===== src/rtl/demux_1x4_stream_if.sv =====
// Stream bus for the 1-to-4 demultiplexer: one select-addressed input side and
// four independent valid/ready output channels with occupancy.
interface demux_1x4_stream_if #(parameter int DW = 8);
    logic [DW-1:0] in_data;
    logic [1:0]    in_sel;
    logic          in_valid;
    logic          in_ready;
    logic [DW-1:0] out_data0, out_data1, out_data2, out_data3;
    logic          out_valid0, out_valid1, out_valid2, out_valid3;
    logic          out_ready0, out_ready1, out_ready2, out_ready3;
    logic [1:0]    occ0, occ1, occ2, occ3;

    // master drives words in and consumes channels; slave is the demux
    modport master (
        output in_data, in_sel, in_valid,
        output out_ready0, out_ready1, out_ready2, out_ready3,
        input  in_ready,
        input  out_data0, out_data1, out_data2, out_data3,
        input  out_valid0, out_valid1, out_valid2, out_valid3,
        input  occ0, occ1, occ2, occ3
    );
    modport slave (
        input  in_data, in_sel, in_valid,
        input  out_ready0, out_ready1, out_ready2, out_ready3,
        output in_ready,
        output out_data0, out_data1, out_data2, out_data3,
        output out_valid0, out_valid1, out_valid2, out_valid3,
        output occ0, occ1, occ2, occ3
    );
endinterface


===== src/rtl/demux_1x4_stream.sv =====
// 1-to-4 stream demultiplexer: each accepted word is steered by in_sel into one
// of four 2-entry channel buffers, each with its own valid/ready handshake.
module demux_1x4_chan #(parameter int DW = 8) (
    input  logic          clk,
    input  logic          rst_n,
    input  logic          push,
    input  logic          ordy,
    input  logic [DW-1:0] din,
    output logic [DW-1:0] dout,
    output logic          vld,
    output logic          full,
    output logic [1:0]    occ
);
    typedef enum logic [1:0] {EMPTY = 2'd0, ONE = 2'd1, TWO = 2'd2} st_t;

    st_t           st, st_nx;
    logic [DW-1:0] head, tail;
    logic          ld_head_in, ld_head_tail, ld_tail, pop;

    assign vld  = (st != EMPTY);
    assign full = (st == TWO);
    assign occ  = st;
    assign dout = head;
    assign pop  = vld & ordy;

    always_comb begin
        st_nx        = st;
        ld_head_in   = 1'b0;
        ld_head_tail = 1'b0;
        ld_tail      = 1'b0;
        case (st)
            EMPTY: if (push) begin
                st_nx      = ONE;
                ld_head_in = 1'b1;
            end
            ONE: case ({push, pop})
                2'b10: begin st_nx = TWO; ld_tail = 1'b1; end
                2'b01: st_nx = EMPTY;
                // head leaves and the new word replaces it in one cycle
                2'b11: ld_head_in = 1'b1;
                default: ;
            endcase
            // push cannot occur here: in_ready is low for a full channel
            TWO: if (pop) begin
                st_nx        = ONE;
                ld_head_tail = 1'b1;
            end
            default: st_nx = EMPTY;
        endcase
    end

    always_ff @(posedge clk or negedge rst_n) begin
        if (!rst_n) begin
            st   <= EMPTY;
            head <= '0;
            tail <= '0;
        end else begin
            st <= st_nx;
            if (ld_head_in)        head <= din;
            else if (ld_head_tail) head <= tail;
            if (ld_tail)           tail <= din;
        end
    end
endmodule

module demux_1x4_stream #(parameter int DW = 8) (
    input  logic                 clk,
    input  logic                 rst_n,
    demux_1x4_stream_if.slave    bus
);
    localparam int NUM_LANES = 4;

    logic [NUM_LANES-1:0][DW-1:0] dout;
    logic [NUM_LANES-1:0]         vld, full, ordy, push;
    logic [NUM_LANES-1:0][1:0]    occ;

    assign ordy = {bus.out_ready3, bus.out_ready2, bus.out_ready1, bus.out_ready0};

    // ready depends only on the addressed channel's fill level, never on out_ready
    assign bus.in_ready = ~full[bus.in_sel];

    for (genvar k = 0; k < NUM_LANES; k++) begin : g_chan
        assign push[k] = bus.in_valid & bus.in_ready & (bus.in_sel == 2'(k));
        demux_1x4_chan #(.DW(DW)) u_chan (
            .clk   (clk),
            .rst_n (rst_n),
            .push  (push[k]),
            .ordy  (ordy[k]),
            .din   (bus.in_data),
            .dout  (dout[k]),
            .vld   (vld[k]),
            .full  (full[k]),
            .occ   (occ[k])
        );
    end

    assign bus.out_data0  = dout[0];
    assign bus.out_data1  = dout[1];
    assign bus.out_data2  = dout[2];
    assign bus.out_data3  = dout[3];
    assign bus.out_valid0 = vld[0];
    assign bus.out_valid1 = vld[1];
    assign bus.out_valid2 = vld[2];
    assign bus.out_valid3 = vld[3];
    assign bus.occ0       = occ[0];
    assign bus.occ1       = occ[1];
    assign bus.occ2       = occ[2];
    assign bus.occ3       = occ[3];
endmodule


===== src/flat_wrapper.sv =====
// flat-port wrapper written by rule: the top's interface ports become plain ports
module demux_1x4_stream_flat 
#(parameter int DW = 8)
  (clk, rst_n, bus_in_data, bus_in_sel, bus_in_valid, bus_out_ready0, bus_out_ready1, bus_out_ready2, bus_out_ready3, bus_in_ready, bus_out_data0, bus_out_data1, bus_out_data2, bus_out_data3, bus_out_valid0, bus_out_valid1, bus_out_valid2, bus_out_valid3, bus_occ0, bus_occ1, bus_occ2, bus_occ3);
  demux_1x4_stream_if #(.DW(DW)) bus_i ();
  input  logic clk;
  input  logic rst_n;
  input wire logic [$bits(bus_i.in_data)-1:0] bus_in_data;
  input wire logic [$bits(bus_i.in_sel)-1:0] bus_in_sel;
  input wire logic [$bits(bus_i.in_valid)-1:0] bus_in_valid;
  input wire logic [$bits(bus_i.out_ready0)-1:0] bus_out_ready0;
  input wire logic [$bits(bus_i.out_ready1)-1:0] bus_out_ready1;
  input wire logic [$bits(bus_i.out_ready2)-1:0] bus_out_ready2;
  input wire logic [$bits(bus_i.out_ready3)-1:0] bus_out_ready3;
  output wire logic [$bits(bus_i.in_ready)-1:0] bus_in_ready;
  output wire logic [$bits(bus_i.out_data0)-1:0] bus_out_data0;
  output wire logic [$bits(bus_i.out_data1)-1:0] bus_out_data1;
  output wire logic [$bits(bus_i.out_data2)-1:0] bus_out_data2;
  output wire logic [$bits(bus_i.out_data3)-1:0] bus_out_data3;
  output wire logic [$bits(bus_i.out_valid0)-1:0] bus_out_valid0;
  output wire logic [$bits(bus_i.out_valid1)-1:0] bus_out_valid1;
  output wire logic [$bits(bus_i.out_valid2)-1:0] bus_out_valid2;
  output wire logic [$bits(bus_i.out_valid3)-1:0] bus_out_valid3;
  output wire logic [$bits(bus_i.occ0)-1:0] bus_occ0;
  output wire logic [$bits(bus_i.occ1)-1:0] bus_occ1;
  output wire logic [$bits(bus_i.occ2)-1:0] bus_occ2;
  output wire logic [$bits(bus_i.occ3)-1:0] bus_occ3;
  assign bus_i.in_data = bus_in_data;
  assign bus_i.in_sel = bus_in_sel;
  assign bus_i.in_valid = bus_in_valid;
  assign bus_i.out_ready0 = bus_out_ready0;
  assign bus_i.out_ready1 = bus_out_ready1;
  assign bus_i.out_ready2 = bus_out_ready2;
  assign bus_i.out_ready3 = bus_out_ready3;
  assign bus_in_ready = bus_i.in_ready;
  assign bus_out_data0 = bus_i.out_data0;
  assign bus_out_data1 = bus_i.out_data1;
  assign bus_out_data2 = bus_i.out_data2;
  assign bus_out_data3 = bus_i.out_data3;
  assign bus_out_valid0 = bus_i.out_valid0;
  assign bus_out_valid1 = bus_i.out_valid1;
  assign bus_out_valid2 = bus_i.out_valid2;
  assign bus_out_valid3 = bus_i.out_valid3;
  assign bus_occ0 = bus_i.occ0;
  assign bus_occ1 = bus_i.occ1;
  assign bus_occ2 = bus_i.occ2;
  assign bus_occ3 = bus_i.occ3;
  demux_1x4_stream #(.DW(DW)) u_core (.clk(clk), .rst_n(rst_n), .bus(bus_i));
endmodule

===== config.mk =====
export PLATFORM = asap7
export DESIGN_NAME = demux_1x4_stream_flat
export DESIGN_NICKNAME = d
export VERILOG_FILES = /design/src/rtl/demux_1x4_stream_if.sv /design/src/rtl/demux_1x4_stream.sv /design/src/flat_wrapper.sv
export SDC_FILE = /design/constraint.sdc
export NUM_CORES = 1
export LEC_CHECK = 0
export BUFFER_PORTS_ARGS = -buffer_cell BUFx4_ASAP7_75t_R
export CAP_MARGIN = 20
export CORE_ASPECT_RATIO = 1.25
export CORE_MARGIN = 1
export CORE_UTILIZATION = 40
export CORNER = TC
export DETAILED_ROUTE_END_ITERATION = 6
export PLACE_DENSITY_LB_ADDON = 0.15
export SYNTH_ARGS = -nofsm -noshare
export SYNTH_HDL_FRONTEND = slang
export SYNTH_SLANG_ARGS = --single-unit

===== constraint.sdc =====
# times in ps, capacitances in fF
create_clock -name clk -period 610 [get_ports clk]
set_input_delay 122 -clock clk [delete_from_list [all_inputs] [get_ports clk]]
set_output_delay 122 -clock clk [all_outputs]
set_load 10 [all_outputs]

===== asap7_excerpts/config.mk =====
# Some lines of asap7/config.mk
# The design's config.mk overrides what is set with ?=.
export DONT_USE_CELLS          = *x1p*_ASAP7* *xp*_ASAP7*
export DONT_USE_CELLS          += SDF* ICG*
export IO_PLACER_H             ?= M4
export IO_PLACER_V             ?= M5
export PLACE_DENSITY ?= 0.60
export MIN_ROUTING_LAYER       ?= M2
export MIN_CLK_ROUTING_LAYER   ?= M4
export MAX_ROUTING_LAYER       ?= M7

===== asap7_excerpts/tech.lef =====
# Some lines of asap7/lef/asap7_tech_1x_201209.lef
LAYER M2
  TYPE ROUTING ;
  DIRECTION HORIZONTAL ;
  WIDTH 0.018 ;
  PITCH 0.045 0.036 ;
END M2
LAYER M3
  TYPE ROUTING ;
  DIRECTION VERTICAL ;
  PITCH 0.036 ;
  WIDTH 0.018 ;
END M3
LAYER M4
  TYPE ROUTING ;
  DIRECTION HORIZONTAL ;
  PITCH 0.048 ;
  WIDTH 0.024 ;
END M4
LAYER M5
  TYPE ROUTING ;
  DIRECTION VERTICAL ;
  PITCH 0.048 ;
  WIDTH 0.024 ;
END M5
LAYER M6
  TYPE ROUTING ;
  DIRECTION HORIZONTAL ;
  PITCH 0.064 ;
  WIDTH 0.032 ;
END M6
LAYER M7
  TYPE ROUTING ;
  DIRECTION VERTICAL ;
  PITCH 0.064 ;
  WIDTH 0.032 ;
  TYPE ROUTING ;
  DIRECTION VERTICAL ;
END M7
# Some lines of asap7/lef/asap7sc7p5t_28_R_1x_220121a.lef
SITE asap7sc7p5t
  CLASS CORE ;
  SIZE 0.054 BY 0.270 ;
END asap7sc7p5t

===== asap7_excerpts/setRC.tcl =====
# Some lines of asap7/setRC.tcl
# kohm/um and fF/um, for estimates until the routed wires are extracted.
set_layer_rc -layer M2 -resistance 4.62311E-02 -capacitance 1.84542E-01
set_layer_rc -layer M3 -resistance 3.63251E-02 -capacitance 1.53955E-01
set_layer_rc -layer M4 -resistance 2.03083E-02 -capacitance 1.89434E-01
set_layer_rc -layer M5 -resistance 1.93005E-02 -capacitance 1.71593E-01
set_layer_rc -layer M6 -resistance 1.18619E-02 -capacitance 1.76146E-01
set_layer_rc -layer M7 -resistance 1.25311E-02 -capacitance 1.47030E-01
set_wire_rc -signal -resistance 3.23151E-02 -capacitance 1.73323E-01
set_wire_rc -clock -resistance 5.13971E-02 -capacitance 1.44549E-01

===== asap7_excerpts/cells.lib =====
/* An excerpt, not the whole library; the values are those that the flow read. Cells: for some kinds
   of gate, the type with the most instances after synthesis of run 1. It also covers part of the
   worst setup path after synthesis of run 1. Delay tables are given for some arcs of that path, cut
   to the rows and columns near its slews and loads. Where several tables fit an arc's edges, the
   slowest sets its delay; tables that set no delay on this path are left out. The other tables are
   samples, cut to their first index points. All files have the units and conditions of the first.
   Other cells, attributes and tables are omitted. */
/* asap7/lib/NLDM/asap7sc7p5t_AO_RVT_TT_nldm_211120.lib.gz */
library (asap7sc7p5t_AO_RVT_TT_nldm_211120) {
  delay_model : table_lookup;
  capacitive_load_unit (1,ff);
  leakage_power_unit : "1pW";
  time_unit : "1ps";
  voltage_unit : "1V";
  nom_temperature : 25;
  nom_voltage : 0.7;
  operating_conditions (PVT_0P7V_25C) {
    process : 1;
    temperature : 25;
    voltage : 0.7;
  }
  lu_table_template (delay_template_7x7_x1) {
    variable_1 : input_net_transition;
    variable_2 : total_output_net_capacitance;
  }
  cell (AO21x1_ASAP7_75t_R) {
    area : 0.08748;
    pin (Y) {
      direction : output;
      function : "(A1 * A2) + (B)";
      max_capacitance : 46.08;
      timing () {
        related_pin : "B";
        timing_sense : positive_unate;
        timing_type : combinational;
        when : "(!A1 * A2)";
        cell_fall (delay_template_7x7_x1) {
          index_1 ("10, 20, 40");
          index_2 ("2.88, 5.76, 11.52, 23.04");
          values ( \
            "30.3734, 40.0511, 58.8442, 96.2096", \
            "32.9208, 42.6057, 61.4042, 98.7667", \
            "37.433, 47.1668, 65.987, 103.329" \
          );
        }
      }
    }
    pin (A1) {
      direction : input;
      capacitance : 0.556025;
    }
    pin (A2) {
      direction : input;
      capacitance : 0.57002;
    }
    pin (B) {
      direction : input;
      capacitance : 0.570737;
    }
  }
}
/* asap7/lib/NLDM/asap7sc7p5t_INVBUF_RVT_TT_nldm_220122.lib.gz */
library (asap7sc7p5t_INVBUF_RVT_TT_nldm_211120) {
  lu_table_template (delay_template_7x7_x1) {
    variable_1 : input_net_transition;
    variable_2 : total_output_net_capacitance;
  }
  cell (BUFx6f_ASAP7_75t_R) {
    area : 0.1458;
    pin (Y) {
      direction : output;
      function : "A";
      max_capacitance : 184.32;
      timing () {
        related_pin : "A";
        timing_sense : positive_unate;
        timing_type : combinational;
        cell_fall (delay_template_7x7_x1) {
          index_1 ("5, 10");
          index_2 ("5.76, 11.52, 23.04");
          values ( \
            "18.1043, 21.8641, 28.5753", \
            "19.9362, 23.7036, 30.4251" \
          );
        }
      }
    }
    pin (A) {
      direction : input;
      capacitance : 1.20287;
    }
  }
  cell (INVx1_ASAP7_75t_R) {
    area : 0.04374;
    leakage_power () {
      value : 51.1588;
    }
    pin (Y) {
      direction : output;
      function : "!A";
      max_capacitance : 46.08;
    }
    pin (A) {
      direction : input;
      capacitance : 0.619928;
    }
  }
}
/* asap7/lib/NLDM/asap7sc7p5t_OA_RVT_TT_nldm_211120.lib.gz */
library (asap7sc7p5t_OA_RVT_TT_nldm_211120) {
  lu_table_template (delay_template_7x7_x1) {
    variable_1 : input_net_transition;
    variable_2 : total_output_net_capacitance;
  }
  cell (OA211x2_ASAP7_75t_R) {
    area : 0.11664;
    pin (Y) {
      direction : output;
      function : "(A1 * B * C) + (A2 * B * C)";
      max_capacitance : 92.16;
      timing () {
        related_pin : "B";
        timing_sense : positive_unate;
        timing_type : combinational;
        when : "(A1 * A2 * C)";
        cell_fall (delay_template_7x7_x1) {
          index_1 ("10, 20");
          index_2 ("1.44, 2.88, 5.76");
          values ( \
            "36.8354, 40.8781, 47.2683", \
            "40.1358, 44.159, 50.5925" \
          );
        }
      }
    }
    pin (A1) {
      direction : input;
      capacitance : 0.488092;
    }
    pin (A2) {
      direction : input;
      capacitance : 0.516908;
    }
    pin (B) {
      direction : input;
      capacitance : 0.393812;
    }
    pin (C) {
      direction : input;
      capacitance : 0.404454;
    }
  }
  cell (OA21x2_ASAP7_75t_R) {
    area : 0.10206;
    leakage_power () {
      value : 177.822;
    }
    pin (Y) {
      direction : output;
      function : "(A1 * B) + (A2 * B)";
      max_capacitance : 92.16;
    }
    pin (A1) {
      direction : input;
      capacitance : 0.554684;
    }
    pin (A2) {
      direction : input;
      capacitance : 0.584891;
    }
    pin (B) {
      direction : input;
      capacitance : 0.572654;
    }
  }
}
/* asap7/lib/NLDM/asap7sc7p5t_SEQ_RVT_TT_nldm_220123.lib */
library (asap7sc7p5t_SEQ_RVT_TT_nldm_220123) {
  power_lut_template (passive_power_template_7x1) {
    variable_1 : input_transition_time;
  }
  cell (DFFASRHQNx1_ASAP7_75t_R) {
    area : 0.37908;
    leakage_power () {
      value : 288.555;
    }
    pin (QN) {
      direction : output;
      function : "IQN";
      max_capacitance : 46.08;
    }
    pin (CLK) {
      direction : input;
      capacitance : 0.462899;
      internal_power () {
        when : "(!D * !RESETN * !SETN * !QN)";
        rise_power (passive_power_template_7x1) {
          index_1 ("5, 10, 20");
          values ( \
            "0.267014, 0.264108, 0.259228" \
          );
        }
      }
    }
    pin (D) {
      direction : input;
      capacitance : 0.561679;
    }
    pin (RESETN) {
      direction : input;
      capacitance : 0.73979;
    }
    pin (SETN) {
      direction : input;
      capacitance : 1.07945;
    }
    ff (IQN,IQNN) {
      clear : "!SETN";
      clocked_on : "CLK";
      next_state : "!D";
      preset : "!RESETN";
    }
  }
}
/* asap7/lib/NLDM/asap7sc7p5t_SIMPLE_RVT_TT_nldm_211120.lib.gz */
library (asap7sc7p5t_SIMPLE_RVT_TT_nldm_211120) {
  lu_table_template (delay_template_7x7_x1) {
    variable_1 : input_net_transition;
    variable_2 : total_output_net_capacitance;
  }
  power_lut_template (power_template_7x7_x1) {
    variable_1 : input_transition_time;
    variable_2 : total_output_net_capacitance;
  }
  cell (NAND2x1_ASAP7_75t_R) {
    area : 0.08748;
    leakage_power () {
      value : 91.2355;
    }
    pin (Y) {
      direction : output;
      function : "(!A) + (!B)";
      max_capacitance : 46.08;
    }
    pin (A) {
      direction : input;
      capacitance : 0.990183;
    }
    pin (B) {
      direction : input;
      capacitance : 0.990331;
    }
  }
  cell (NOR2x1_ASAP7_75t_R) {
    area : 0.08748;
    leakage_power () {
      value : 82.0628;
    }
    pin (Y) {
      direction : output;
      function : "(!A * !B)";
      max_capacitance : 46.08;
      internal_power () {
        related_pin : "B";
        rise_power (power_template_7x7_x1) {
          index_1 ("5, 10");
          index_2 ("0.72, 1.44");
          values ( \
            "0.228081, 0.232551", \
            "0.22085, 0.227728" \
          );
        }
      }
    }
    pin (A) {
      direction : input;
      capacitance : 1.00136;
    }
    pin (B) {
      direction : input;
      capacitance : 1.01718;
    }
  }
  cell (OR3x1_ASAP7_75t_R) {
    area : 0.08748;
    pin (Y) {
      direction : output;
      function : "(A) + (B) + (C)";
      max_capacitance : 46.08;
      timing () {
        related_pin : "C";
        timing_sense : positive_unate;
        timing_type : combinational;
        cell_fall (delay_template_7x7_x1) {
          index_1 ("10, 20, 40");
          index_2 ("0.72, 1.44");
          values ( \
            "29.074, 32.6708", \
            "31.1625, 34.7543", \
            "34.8504, 38.4776" \
          );
        }
      }
    }
    pin (A) {
      direction : input;
      capacitance : 0.591509;
    }
    pin (B) {
      direction : input;
      capacitance : 0.553062;
    }
    pin (C) {
      direction : input;
      capacitance : 0.553348;
    }
  }
}

# Word-level counts from Yosys, hierarchy flattened
# Cells that the tools add are included.
[totals] reg_bits=72 input_bits=17 out_inout_bits=45
[op_classes] order_cmp=1 eq_ne=35 mux=54 n_bitwise=10 n_reduce_logical=17
[ops] op="$mux 8" n=8
[ops] op="$eq 2x2->1 const B" n=14
[ops] op="$mux 1" n=25
[ops] op="$pmux 2 s3" n=4
[ops] op="$eq 2x1->1 const B" n=9
[ops] op="$mux 2" n=8
[ops] op="$pmux 2 s2" n=4
[ops] op="$reduce_bool 2->1" n=8
[ops] op="$ne 3x2->1 const B" n=4
[ops] op="$reduce_and 3->1" n=4
[ops] op="$logic_not 2->1" n=5
[ops] op="$and 1x1->1" n=9
[ops] op="$ne 2x1->1 const B" n=4
[ops] op="$ne 2x2->1 const B" n=4
[ops] op="$pmux 1 s2" n=4
[ops] op="$lt 2x3->1 const B" n=1
[ops] op="$bmux 1 s2" n=1
[ops] op="$not 1->1" n=1

# Depth between registers and ports, before layout
# Gate-level depths: netlist of run 1.
[depth] depth_word=10 ltp_mapped=7 depth_no_buf=4

# Modules after synthesis
# From an unflattened synthesis of run 1, not the netlist that was laid out.
[unflattened] cells_unflattened=362 area_unflattened_um2=52.109
[modules_own_cells] module="demux_1x4_chan" n_inst=4 cells_per_inst=87 area_each_um2=12.728
[modules_own_cells] module="demux_1x4_stream" n_inst=1 cells_per_inst=14 area_each_um2=1.196

# Worst setup path after synthesis of run 1
# No wires, ideal clock.
[synth_path] path_kind="in2out" startpoint="input bus_in_sel[0]" endpoint="output bus_in_ready" t_arrival_ps=256.3 slack_ps=231.7 stages=4 path_buffers=1 path_cell_list="BUFx6f -> OR3x1 -> OA211x2 -> AO21x1"
[synth_between] elab_chain_cells=3
[synth_lines] element="start, declared" line_no="flat_wrapper.sv:9" rtl="input wire logic [$bits(bus_i.in_sel)-1:0] bus_in_sel;"
[synth_lines] element="$bmux 1 s2" line_no="demux_1x4_stream.sv:80" rtl="assign bus.in_ready = ~full[bus.in_sel];"
[synth_lines] element="$mux 1 (implied by the code)" line_no="demux_1x4_stream.sv:80"
[synth_lines] element="$not 1->1" line_no="demux_1x4_stream.sv:80"
[synth_lines] element="end, declared" line_no="flat_wrapper.sv:15" rtl="output wire logic [$bits(bus_i.in_ready)-1:0] bus_in_ready;"
# Every way passes these cells. The select of a mux whose other input is x is not followed.

# Worst setup path after layout of run 1
[layout_path] startpoint="register u_core.g_chan[1].u_chan.st[1]" endpoint="output bus_in_ready"
[layout_between] elab_chain_cells=4
[layout_lines] element="start, declared" line_no="demux_1x4_stream.sv:16" rtl="st_t st, st_nx;"
[layout_lines] element="start signal, assigned" line_no="demux_1x4_stream.sv:58" rtl="st <= st_nx;"
[layout_lines] element="$eq 2x2->1" line_no="demux_1x4_stream.sv:21" rtl="assign full = (st == TWO);"
[layout_lines] element="$bmux 1 s2" line_no="demux_1x4_stream.sv:80"
[layout_lines] element="$mux 1 (implied by the code)" line_no="demux_1x4_stream.sv:80"
[layout_lines] element="$not 1->1" line_no="demux_1x4_stream.sv:80"
# Every way passes these cells. The select of a mux whose other input is x is not followed.

# Cells and area after synthesis of run 1, for the excerpt's cell types
[synth_cells_by_type] lib_cell="DFFASRHQNx1" n=72 total_area_um2=27.294
[synth_cells_by_type] lib_cell="INVx1" n=49 total_area_um2=2.143
[synth_cells_by_type] lib_cell="NOR2x1" n=37 total_area_um2=3.237
[synth_cells_by_type] lib_cell="NAND2x1" n=33 total_area_um2=2.887
[synth_cells_by_type] lib_cell="OA21x2" n=28 total_area_um2=2.858
[synth_cells_by_type] lib_cell="AO21x1" n=22 total_area_um2=1.925
[synth_cells_by_type] lib_cell="OR3x1" n=7 total_area_um2=0.612
[synth_cells_by_type] lib_cell="BUFx6f" n=5 total_area_um2=0.729
[synth_cells_by_type] lib_cell="OA211x2" n=3 total_area_um2=0.350
[synth_cells_by_type] lib_cell="other types (25)" n=84 total_area_um2=10.541
[synth_cells_by_type] lib_cell="all cells" n=340 total_area_um2=52.575

# Cell delays on the worst setup path before layout of run 1
# No wires, ideal clock.
[synth_launch] path_kind="in2out" input_arrival_ps=122.0
[synth_arcs] lib_cell="BUFx6f" pins="A->Y" edge_in_out="fall->fall" input_slew_ps=0.0 load_fF=6.87 cell_delay_ps=17.0
[synth_arcs] lib_cell="OR3x1" pins="C->Y" edge_in_out="fall->fall" input_slew_ps=12.5 load_fF=0.39 cell_delay_ps=27.9
[synth_arcs] lib_cell="OA211x2" pins="B->Y" edge_in_out="fall->fall" input_slew_ps=11.3 load_fF=0.57 cell_delay_ps=34.8
[synth_arcs] lib_cell="AO21x1" pins="B->Y" edge_in_out="fall->fall" input_slew_ps=12.6 load_fF=10.00 cell_delay_ps=54.6
[synth_path_end] t_arrival_ps=256.3 t_required_ps=488.0 slack_ps=231.7

==> results of run 1 <==
-- through the flow --
| stage | setup WS [ps] | instances | instance area, sq um | utilization, % |
|---|---|---|---|---|
| 2_1_floorplan | 232 | 411 | 55.7 | - |
| 4_1_cts | 201 | 566 | 64.3 | 49.7 |
| 3_3_place_gp | 207 | 550 | 62.3 | 48.1 |
| 3_5_place_dp | 209 | 550 | 62.3 | 48.1 |
| 6_report | 202 | 566 | 64.3 | 49.7 |
| 5_1_grt | 192 | 566 | 64.3 | 49.7 |
-- cell type report --
class	instances	area, sq um
Clock inverter	2	0.190
Tap cell	94	2.74
Fill cell	705	65.2
Sequential cell	72	27.3
Clock buffer	14	1.88
Tie cell	72	3.15
Multi-Input combinational cell	195	20.3
Inverter	56	2.61
Timing Repair Buffer	61	6.23
-- final timing paths --
| path | endpoint | from | cells after the start | slack, ps |
|---|---|---|---|---|
| max in group asynchronous | u_core.g_chan[1].u_chan.dout[0]$_DFFE_PN0P_ | rst_n | 1 | 479 |
| max | bus_in_ready | u_core.g_chan[1].u_chan.occ[1]$_DFFE_PN0P_ | 5 | 202 |
| min | u_core.g_chan[0].u_chan.dout[0]$_DFFE_PN0P_ | u_core.g_chan[0].u_chan.dout[0]$_DFFE_PN0P_ | 2 | 69 |
| min in group asynchronous | u_core.g_chan[3].u_chan.dout[3]$_DFFE_PN0P_ | rst_n | 1 | 86 |
| max reg2reg | u_core.g_chan[0].u_chan.tail[0]$_DFFE_PN0P_ | u_core.g_chan[0].u_chan.occ[0]$_DFFE_PN0P_ | 4 | 302 |
| min reg2reg | u_core.g_chan[0].u_chan.dout[0]$_DFFE_PN0P_ | u_core.g_chan[0].u_chan.dout[0]$_DFFE_PN0P_ | 2 | 69 |
-- flip-flops by register name, indices dropped and copies added (netlist names) --
signal	cells
u_core.g_chan.u_chan.dout	32
u_core.g_chan.u_chan.occ	8
u_core.g_chan.u_chan.tail	32
-- cells in the final DEF, fill, tap and decap left out, types with 3 or more instances in the layout --
cell type	netlist	final
AND3x1	4	4
AND4x2	3	3
AO21x1	22	22
AO221x1	24	24
AO32x1	8	8
AOI21x1	3	3
BUFx10	0	3
BUFx4	0	70
DFFASRHQNx1	72	72
INVx1	49	49
INVx2	3	3
INVx3	4	4
NAND2x1	33	33
NOR2x1	37	37
OA211x2	3	3
OA21x2	28	28
OR2x2	3	3
OR3x1	7	7
OR4x1	5	5
TIEHIx1	1	72
-- layer usage --
metal / up-vias / global-route usage (%) / part of all wire (%)
M1: 1335 / - / -
M2: 1990 / 17.6 / 40
M3: 211 / 14.6 / 47
M4: 45 / 2.31 / 9.6
M5: 0 / 2.35 / 3.2
M6: 0 / 0 / 0
M7: - / 0 / 0
-- critical path, stage by stage, from the launching register on --
cell         delay, ps
DFFASRHQNx1         87
INVx3               24
NAND2x1             16
OA211x2             36
AO21x1              23
BUFx4               36
-- where the power goes --
part / leakage [nW] / internal (mW) / switching [mW]
combinational: 27.3 / 0.0756 / 0.122
clock: 2.70 / 0.0596 / 0.0504
sequential: 12.9 / 0.176 / 0.0236
-- cell families after synthesis --
kind of cell / after synthesis / share of synthesized area (%)
other cells: 1 / 0.0832
buf+inv: 72 / 9.48
compound gates: 93 / 20.0
flops: 72 / 51.9
simple gates: 102 / 18.5
==> summary.md, run 1 <==
| Metric | Value |
|---|---|
| Arrival @ worst endpoint | 286 ps |
| Worst Hold Class | reg -> reg |
| Worst-Margin Slew | about 170 ps |
| Vias | about 3600 |
| Most numerous cell in the Yosys netlist | DFFASRHQNx1 |
| Drt first pass iters | 4 |
| Yosys warning total | 1 |
| Cts bufs inserted | 9 |
| Cell Area, Synth | 52.6 sq um |
| CTS Hold Bufs | 0 |
| Critical path class | reg -> out |
| Drt total wl | 1080 um |
| Status | finished clean |
| Clk slew on worst S/H paths | between 20 and 25 ps |
| Relative slew slack | approximately 46% |
| Fin. Hold Viols | 0 |
| # DRC | 0 |
| Yosys reg bits | 72 |
| Number of vias per cell | 6.33 |
| Post-synthesis sequential area ratio | 51.9% |
| Pin count of the biggest net entering global routing | between 70 and 80 |
| Syn avg cell area | 0.155 sq um |
| Share of layout cells above drive strength 1 | 27.3% |
| Fin Hold WS | a little under 70 ps |
| M3 wire len | 509 um |
| Peak VDD IR | around 0.0022 V |
| Post-synth top cells | DFFASRHQNx1 (72), INVx1 (49), NOR2x1 (37) |
| Initial core utilization | 40.6% |
| CTS Buffer Depth | 2 |
| Vert. Die Dim | 14.8 um |
| Port buffer count | 61 |
| Final setup TNS | 0 ps |
| Cts repair resizes | 0 |
| Leak pwr | approximately 43 nW |
| Pwr/cell area | between 7000 and 8000 nW/um^2 |
| Highest Clock Rate | 2.45 GHz |
| Post-CTS Setup Repair Bufs | 0 |
| Pins Over Slew Limit | 0 |
| FP Rows | 47 |
| Fin Clk Skew | 3.22 ps |
| Post-synth top flop | DFFASRHQNx1 |
| GR Util All Layers | 7.51% |
| CP Launch Type | flop |
| Top Ports | 62 |
| Unique cell type count in the Yosys netlist | 34 |
| Core box area | 130 sq um |
| DR WL M4 | 103 um |
| Cell taking the most area after synthesis | DFFASRHQNx1 |
| Worst Path Required | 488 ps |
| Total power | 0.507 mW |
| Wire length on M2 | 429 um |
| Layout Nets | a little under 500 |
| H-tree depth | 3 |
| Detail Route Antenna Nets | 0 |
| Setup Viol. Count Final | 0 |
| Post-synth top area share | between 50% and 60% |
| Crit share post-route | 66.8% |
| Routed len/inst | 1.90 um |
| Die W | around 12 um |
| Worst-path maximum fanout | 6 |
| GPL Wtd Cong | 0.529 |
| Grt ovf | 0 |
| First-pass GRT wire length | 1690 um |
| CTS root buf | BUFx4 |
| Area growth syn-to-layout | 22.4% |
| Latest clock arrival within the worst-skew pair | 62 ps |
| Setup crit end kind | output pin |
| Min cycle time layout | 408 ps |
| Syn Inst Count | 340 |
| Vias in the first global route | 3355 |
| CTS tree | built |
| Unrepaired setup endpoints after global routing | no |
| Clk sinks | 72 |
| DRT iter0 DRCs | between 150 and 200 |
| Hpwl dp | approximately 750 um |
| Antenna diodes | 0 |
| Synth area leaders | DFFASRHQNx1 (52%), AO221x1 (6.7%), NOR2x1 (6.2%) |
| Post-synth ARST share | 100% |
| Die area | 182 sq um |
| Max Cap Violations | 0 |
Note: power is estimated with default switching activity, not from simulation.
==> run 2, diff against run 1 <==
clock period = 410 ps   (was 610 ps; I/O delays follow)
==> summary.md, run 2 (synthesis results as in run 1) <==
| Metric | Value |
|---|---|
| Crit share post-route | 90.1% |
| Die area | 182 sq um (unchanged) |
| Dpl cells | 550 (unchanged) |
| Final Util | 49.6% (was 49.7%) |
| Dpl ws | 77.7 ps (was 209 ps) |
| Initial core utilization | 40.6% (unchanged) |
| # DRC | 0 (unchanged) |
| Pwr/cell area | 11700 nW/um^2 (was 7870 nW/um^2) |
| Clk slew on worst S/H paths | 23 ps (about the same) |
| Commonest non-fill, non-tap cells in the layout | DFFASRHQNx1 (72), TIEHIx1 (72), BUFx4 (70), INVx1 (49), NOR2x1 (37) (unchanged) |
| Final std cells w/o fill | 566 (unchanged) |
| Cts repair resizes | 0 (unchanged) |
| Arrival @ worst endpoint | 287 ps (was 286 ps) |
| Vias | 3671 (was 3581) |
| Register area | 27.3 sq um (unchanged) |
| First-pass GRT wire length | 1690 um (about the same) |
| H-tree depth | 3 (unchanged) |
| Critical path class | reg -> out (unchanged) |
| Antenna diodes | 0 (unchanged) |
| Latest clock arrival within the worst-skew pair | 63 ps (was 62 ps) |
| Top Ports | 62 (unchanged) |
| Cts bufs inserted | 9 (unchanged) |
| Grt ovf | 0 (unchanged) |
| Fill count | 731 (was 705) |
| Layout Nets | 484 (unchanged) |
| CTS Buffer Depth | 2 (unchanged) |
| Worst-Margin Slew | 176 ps (was 174 ps) |
| Placed Area | 62.3 sq um (unchanged) |
| Clk sinks | 72 (unchanged) |
| CTS Hold Bufs | 0 (unchanged) |
| Finished Cell Area | 64.3 sq um (about the same) |
| Vert. Die Dim | 14.8 um (unchanged) |
| Core box area | 130 sq um (unchanged) |
| Drt first pass iters | 4 (unchanged) |
| FP Rows | 47 (unchanged) |
| Footprint of the multi-input gates | 20.3 sq um (unchanged) |
| Setup Viol. Count Final | 0 (unchanged) |
| DRT iter0 DRCs | 152 (was 159) |
| Worst Path Required | 328 ps (was 488 ps) |
| Routed len/inst | 1.90 um (unchanged) |
| CTS tree | built (unchanged) |
| Status | finished clean (unchanged) |
| Setup WS post-layout | 40.6 ps (was 202 ps) |
| Area growth syn-to-layout | 22.2% (was 22.4%) |
| CP Launch Type | flop (unchanged) |
| Hpwl dp | 745 um (was 752 um) |
| Highest Clock Rate | 2.71 GHz |
| Fin Clk Skew | 4.14 ps (was 3.22 ps) |
| Drt total wl | 1080 um (unchanged) |
| Max Cap Violations | 0 (unchanged) |
| Detail Route Antenna Nets | 0 (unchanged) |
| Vias in the first global route | 3286 (was 3355) |
| Setup crit end kind | output pin (unchanged) |
| Peak VDD IR | 0.00308 V (was 0.00217 V) |
| Worst-path maximum fanout | 6 (unchanged) |
| GPL Wtd Cong | 0.523 (was 0.529) |
| Fin. Hold Viols | 0 (unchanged) |
| Worst Hold Class | in -> reg (was reg -> reg) |
| Die W | 12.3 um (unchanged) |
| Share of layout cells above drive strength 1 | 27.3% (unchanged) |
| Post-CTS Setup Repair Bufs | 0 (unchanged) |
| Pins Over Slew Limit | 0 (unchanged) |
| Relative slew slack | 44.9% (was 45.6%) |
| Leak pwr | 42.7 nW (was 42.9 nW) |
| Number of vias per cell | 6.49 (was 6.33) |
| Unrepaired setup endpoints after global routing | no (unchanged) |
| Final setup TNS | 0 ps (unchanged) |
| CTS root buf | BUFx4 (unchanged) |
| GR Util All Layers | 7.52% (was 7.51%) |
| Min cycle time layout | 369 ps |
| Pin count of the biggest net entering global routing | 73 (unchanged) |
| Port buffer count | 61 (unchanged) |
## run 2: power breakdown
group	internal, mW	leakage [nW]	switching (mW)	total, mW
sequential	0.262	12.9	0.0352	0.297
combinational	0.112	27.3	0.181	0.294
clock	0.0834	2.56	0.0750	0.158
## run 2: cell type report
class                   count  area share (%)
inverters                  56            4.06
well taps                  94            4.27
repair buffers             61            9.69
flip-flops and latches     72            42.5
tie cells                  72            4.90
clock inverters             2           0.318
multi-input cells         195            31.5
clock buffers              14            2.77
## run 2: routing by layer
metal / global-route usage (%) / wire, um
M4: 2.55 / 107
M3: 14.2 / 509
M6: 0 / 0
M5: 2.33 / 34
M2: 17.9 / 426
M7: 0 / 0
## run 2: critical path: stages, from the launching register on
cell and delay [ps]:
DFFASRHQNx1 87, INVx3 24, NAND2x1 16, OA211x2 36
AO21x1 24, BUFx4 37
## run 2: final timing paths
kind                            slack, ps                                          end  depth (start not counted)                                   startpoint
max in group asynchronous             315  u_core.g_chan[1].u_chan.tail[7]$_DFFE_PN0P_                          1                                        rst_n
worst min-delay path                   34   u_core.g_chan[1].u_chan.occ[1]$_DFFE_PN0P_                          2                               bus_out_ready1
min in group asynchronous              48  u_core.g_chan[3].u_chan.dout[3]$_DFFE_PN0P_                          1                                        rst_n
worst max register to register        107  u_core.g_chan[0].u_chan.tail[4]$_DFFE_PN0P_                          4   u_core.g_chan[0].u_chan.occ[0]$_DFFE_PN0P_
worst max-delay path                   41                                 bus_in_ready                          5   u_core.g_chan[1].u_chan.occ[1]$_DFFE_PN0P_
worst min register to register         70  u_core.g_chan[0].u_chan.dout[0]$_DFFE_PN0P_                          2  u_core.g_chan[0].u_chan.dout[0]$_DFFE_PN0P_
## run 2: stage by stage
| step | power (mW) | hold WS [ps] |
|---|---|---|
| after floorplan | 0.521 | 60.8 |
| after global placement | 0.595 | 70.2 |
| after detailed placement | 0.597 | 69.9 |
| after CTS | 0.754 | 33.5 |
| after global routing | 0.773 | 31.9 |
| final | 0.749 | 34.3 |
==> run 3, diff against run 2 <==
ABC_AREA = 1   (was default)
SETUP_SLACK_MARGIN = 50.0   (was default)
==> summary.md, run 3 <==
| Metric | Value |
|---|---|
| Worst r2r src | u_core.g_chan[0].u_chan.occ[1]$_DFFE_PN0P_ (was u_core.g_chan[0].u_chan.occ[0]$_DFFE_PN0P_) |
| Yosys reg bits | 72 (unchanged) |
| Vias | 3989 (was 3671) |
| Hold Path Stages | 2 (unchanged) |
| Critical path class | reg -> out (unchanged) |
| Fin. Hold Viols | 0 (unchanged) |
| Post-synth top area share | 44.3% (was 51.9%) |
| Die area | 208 sq um (was 182 sq um) |
| CTS tree | built (unchanged) |
| H-tree depth | 3 (unchanged) |
| Cell Area, Synth | 61.7 sq um (was 52.6 sq um) |
| Wire length on M2 | 458 um (was 426 um) |
| CP max stage cell | DFFASRHQNx1 (unchanged) |
| Total power | 0.718 mW (was 0.749 mW) |
| Unique cell type count in the Yosys netlist | 25 (was 34) |
| Port buffer count | 61 (unchanged) |
| Pins Over Slew Limit | 0 (unchanged) |
| Vert. Die Dim | 15.9 um (was 14.8 um) |
| Post-CTS Setup Repair Bufs | 0 (unchanged) |
| Post-synth top flop | DFFASRHQNx1 (unchanged) |
| Highest Clock Rate | 3.00 GHz (was 2.71 GHz) |
| Core box area | 152 sq um (was 130 sq um) |
| Post-synthesis sequential area ratio | 44.3% (was 51.9%) |
| Worst Hold Class | in -> reg (unchanged) |
| Syn Inst Count | 438 (was 340) |
| Final std cells w/o fill | 675 (was 566) |
| Cts bufs inserted | 9 (unchanged) |
| Area growth syn-to-layout | 20.7% (was 22.2%) |
| Cts repair resizes | 0 (unchanged) |
| # DRC | 0 (unchanged) |
| Hold Path Origin | bus_out_ready1 (unchanged) |
| Vias in the first global route | 3827 (was 3286) |
| Critical Path Start | u_core.g_chan[3].u_chan.occ[1]$_DFFE_PN0P_ (was u_core.g_chan[1].u_chan.occ[1]$_DFFE_PN0P_) |
| GR Util All Layers | 7.34% (was 7.52%) |
| Grt ovf | 0 (unchanged) |
| CTS Hold Bufs | 0 (unchanged) |
| Most numerous cell in the Yosys netlist | NAND2x1 (was DFFASRHQNx1) |
| Post-synth ARST share | 100% (unchanged) |
| Fin Hold WS | 36.0 ps (was 34.3 ps) |
| Post-synth top cells | NAND2x1 (102), DFFASRHQNx1 (72), INVx1 (70) (was DFFASRHQNx1 (72), INVx1 (49), NOR2x1 (37)) |
| Latest clock arrival within the worst-skew pair | 62 ps (was 63 ps) |
| DR WL M4 | 95 um (was 107 um) |
| CTS root buf | BUFx4 (unchanged) |
| Dpl cells | 661 (was 550) |
| Routed len/inst | 1.75 um (was 1.90 um) |
| Setup Viol. Count Final | 0 (unchanged) |
| Adder-cell share of the synthesized area | 0% (unchanged) |
| Status | finished clean (unchanged) |
| DRT iter0 DRCs | 103 (was 152) |
| Area fraction in compound gates after synthesis | 17.0% (was 20.0%) |
| Worst-path maximum fanout | 5 (was 6) |
| Relative slew slack | 39.5% (was 44.9%) |
| Detail Route Antenna Nets | 0 (unchanged) |
| M3 wire len | 585 um (was 509 um) |
| Post-synthesis xor/xnor area fraction | 0% (unchanged) |
| Share of layout cells above drive strength 1 | 20.2% (was 27.3%) |
| Placed Area | 72.9 sq um (was 62.3 sq um) |
| Antenna diodes | 0 (unchanged) |
| Number of vias per cell | 5.91 (was 6.49) |
| Main combinational cell family by area after synthesis | simple AND/OR/NAND/NOR gates (was compound AO/OA/AOI/OAI gates) |
| Arrival @ worst endpoint | 251 ps (was 287 ps) |
| Final setup TNS | 0 ps (unchanged) |
| Register-to-Register Path Depth | 9 (was 4) |
| Die W | 13.1 um (was 12.3 um) |
| Fin Clk Skew | 3.71 ps (was 4.14 ps) |
| Max Cap Violations | 0 (unchanged) |
| Min cycle time layout | 333 ps (was 369 ps) |
| First-pass GRT wire length | 1890 um (was 1690 um) |
| Setup crit end kind | output pin (unchanged) |
| Setup WS post-layout | 76.5 ps (was 40.6 ps) |
| Dpl ws | 52.5 ps (was 77.7 ps) |
| CP cell instances | INVx2, AOI21x1, OAI21x1, NAND2x1, BUFx4 (was INVx3, NAND2x1, OA211x2, AO21x1, BUFx4) |
| Worst Path Required | 328 ps (about the same) |
| Yosys warning total | 1 (unchanged) |
| Cell taking the most area after synthesis | DFFASRHQNx1 (unchanged) |
| FP Rows | 51 (was 47) |
| Simple-gate share of the synthesized area | 30.7% (was 18.5%) |
| Finished Cell Area | 74.4 sq um (was 64.3 sq um) |
| Drt total wl | 1180 um (was 1080 um) |
| Top Ports | 62 (unchanged) |
| Hpwl dp | 850 um (was 745 um) |
| Layout Nets | 587 (was 484) |
| Unrepaired setup endpoints after global routing | no (unchanged) |
| Synth area leaders | DFFASRHQNx1 (44%), NAND2x1 (14%), AOI21x1 (7.4%) (was DFFASRHQNx1 (52%), AO221x1 (6.7%), NOR2x1 (6.2%)) |
| Max incr delay on CP | 76 ps (was 87 ps) |
| Peak VDD IR | 0.00423 V (was 0.00308 V) |
| Commonest non-fill, non-tap cell in the layout | NAND2x1 |
| Leak pwr | 52.1 nW (was 42.7 nW) |
| Pwr/cell area | 9650 nW/um^2 (was 11700 nW/um^2) |
| Clk slew on worst S/H paths | 21 ps (was 23 ps) |
| Final Util | 48.8% (was 49.6%) |
| Pin count of the biggest net entering global routing | 73 (unchanged) |
| Syn avg cell area | 0.141 sq um (was 0.155 sq um) |
| GPL Wtd Cong | 0.543 (was 0.523) |
| Worst-Margin Slew | 194 ps (was 176 ps) |
| Clk sinks | 72 (unchanged) |
| CP Launch Type | flop (unchanged) |
| Drt first pass iters | 2 (was 4) |
| Crit share post-route | 81.3% (was 90.1%) |
| Initial core utilization | 40.4% (was 40.6%) |
| Commonest non-fill, non-tap cells in the layout | NAND2x1 (102), DFFASRHQNx1 (72), TIEHIx1 (72), INVx1 (70), BUFx4 (70) (was DFFASRHQNx1 (72), TIEHIx1 (72), BUFx4 (70), INVx1 (49), NOR2x1 (37)) |
| Max Used Layer | M5 (unchanged) |
| CTS Buffer Depth | 2 (unchanged) |
[run 3: cell type report]
cell class | instances | area (sq um)
fillers | 841 | 78.0
multi-input cells | 274 | 29.4
flip-flops and latches | 72 | 27.3
repair buffers | 65 | 6.58
inverters | 76 | 3.51
tie cells | 72 | 3.15
well taps | 102 | 2.97
clock buffers | 14 | 1.52
[run 3: worst max-delay path, delay by kind of cell (launching register included)]
kind	cells	cell delay [ps]
buffers and inverters	2	64
DFF	1	76
AOI/OAI and AO/OA	2	34
and+or+nand+nor	1	13
[run 3: kinds of logic after synthesis]
family,count (synthesis)
DFF,72
and+or+nand+nor,183
buffers and inverters,91
AOI/OAI and AO/OA,91
other,1
[run 3: final timing paths]
kind                       slack (ps)                                           to
max                                77                                 bus_in_ready
min                                36   u_core.g_chan[1].u_chan.occ[1]$_DFFE_PN0P_
max reg2reg                        82  u_core.g_chan[2].u_chan.dout[1]$_DFFE_PN0P_
min reg2reg                        56  u_core.g_chan[0].u_chan.tail[0]$_DFFE_PN0P_
max in group asynchronous         310   u_core.g_chan[1].u_chan.occ[0]$_DFFE_PN0P_
min in group asynchronous          46  u_core.g_chan[3].u_chan.dout[0]$_DFFE_PN0P_
[run 3: per-layer routing]
layer / global-route usage, % / vias up
M7: 0 / -
M6: 0 / 0
M5: 2.21 / 0
M4: 2.47 / 49
M3: 14.5 / 158
M2: 16.8 / 2238
M1: - / 1544
[run 3: power breakdown]
part           switching [mW]  internal (mW)  total (mW)
clock                  0.0676         0.0649       0.132
sequential             0.0276          0.252       0.280
combinational           0.211         0.0951       0.306
total                   0.306          0.412       0.718
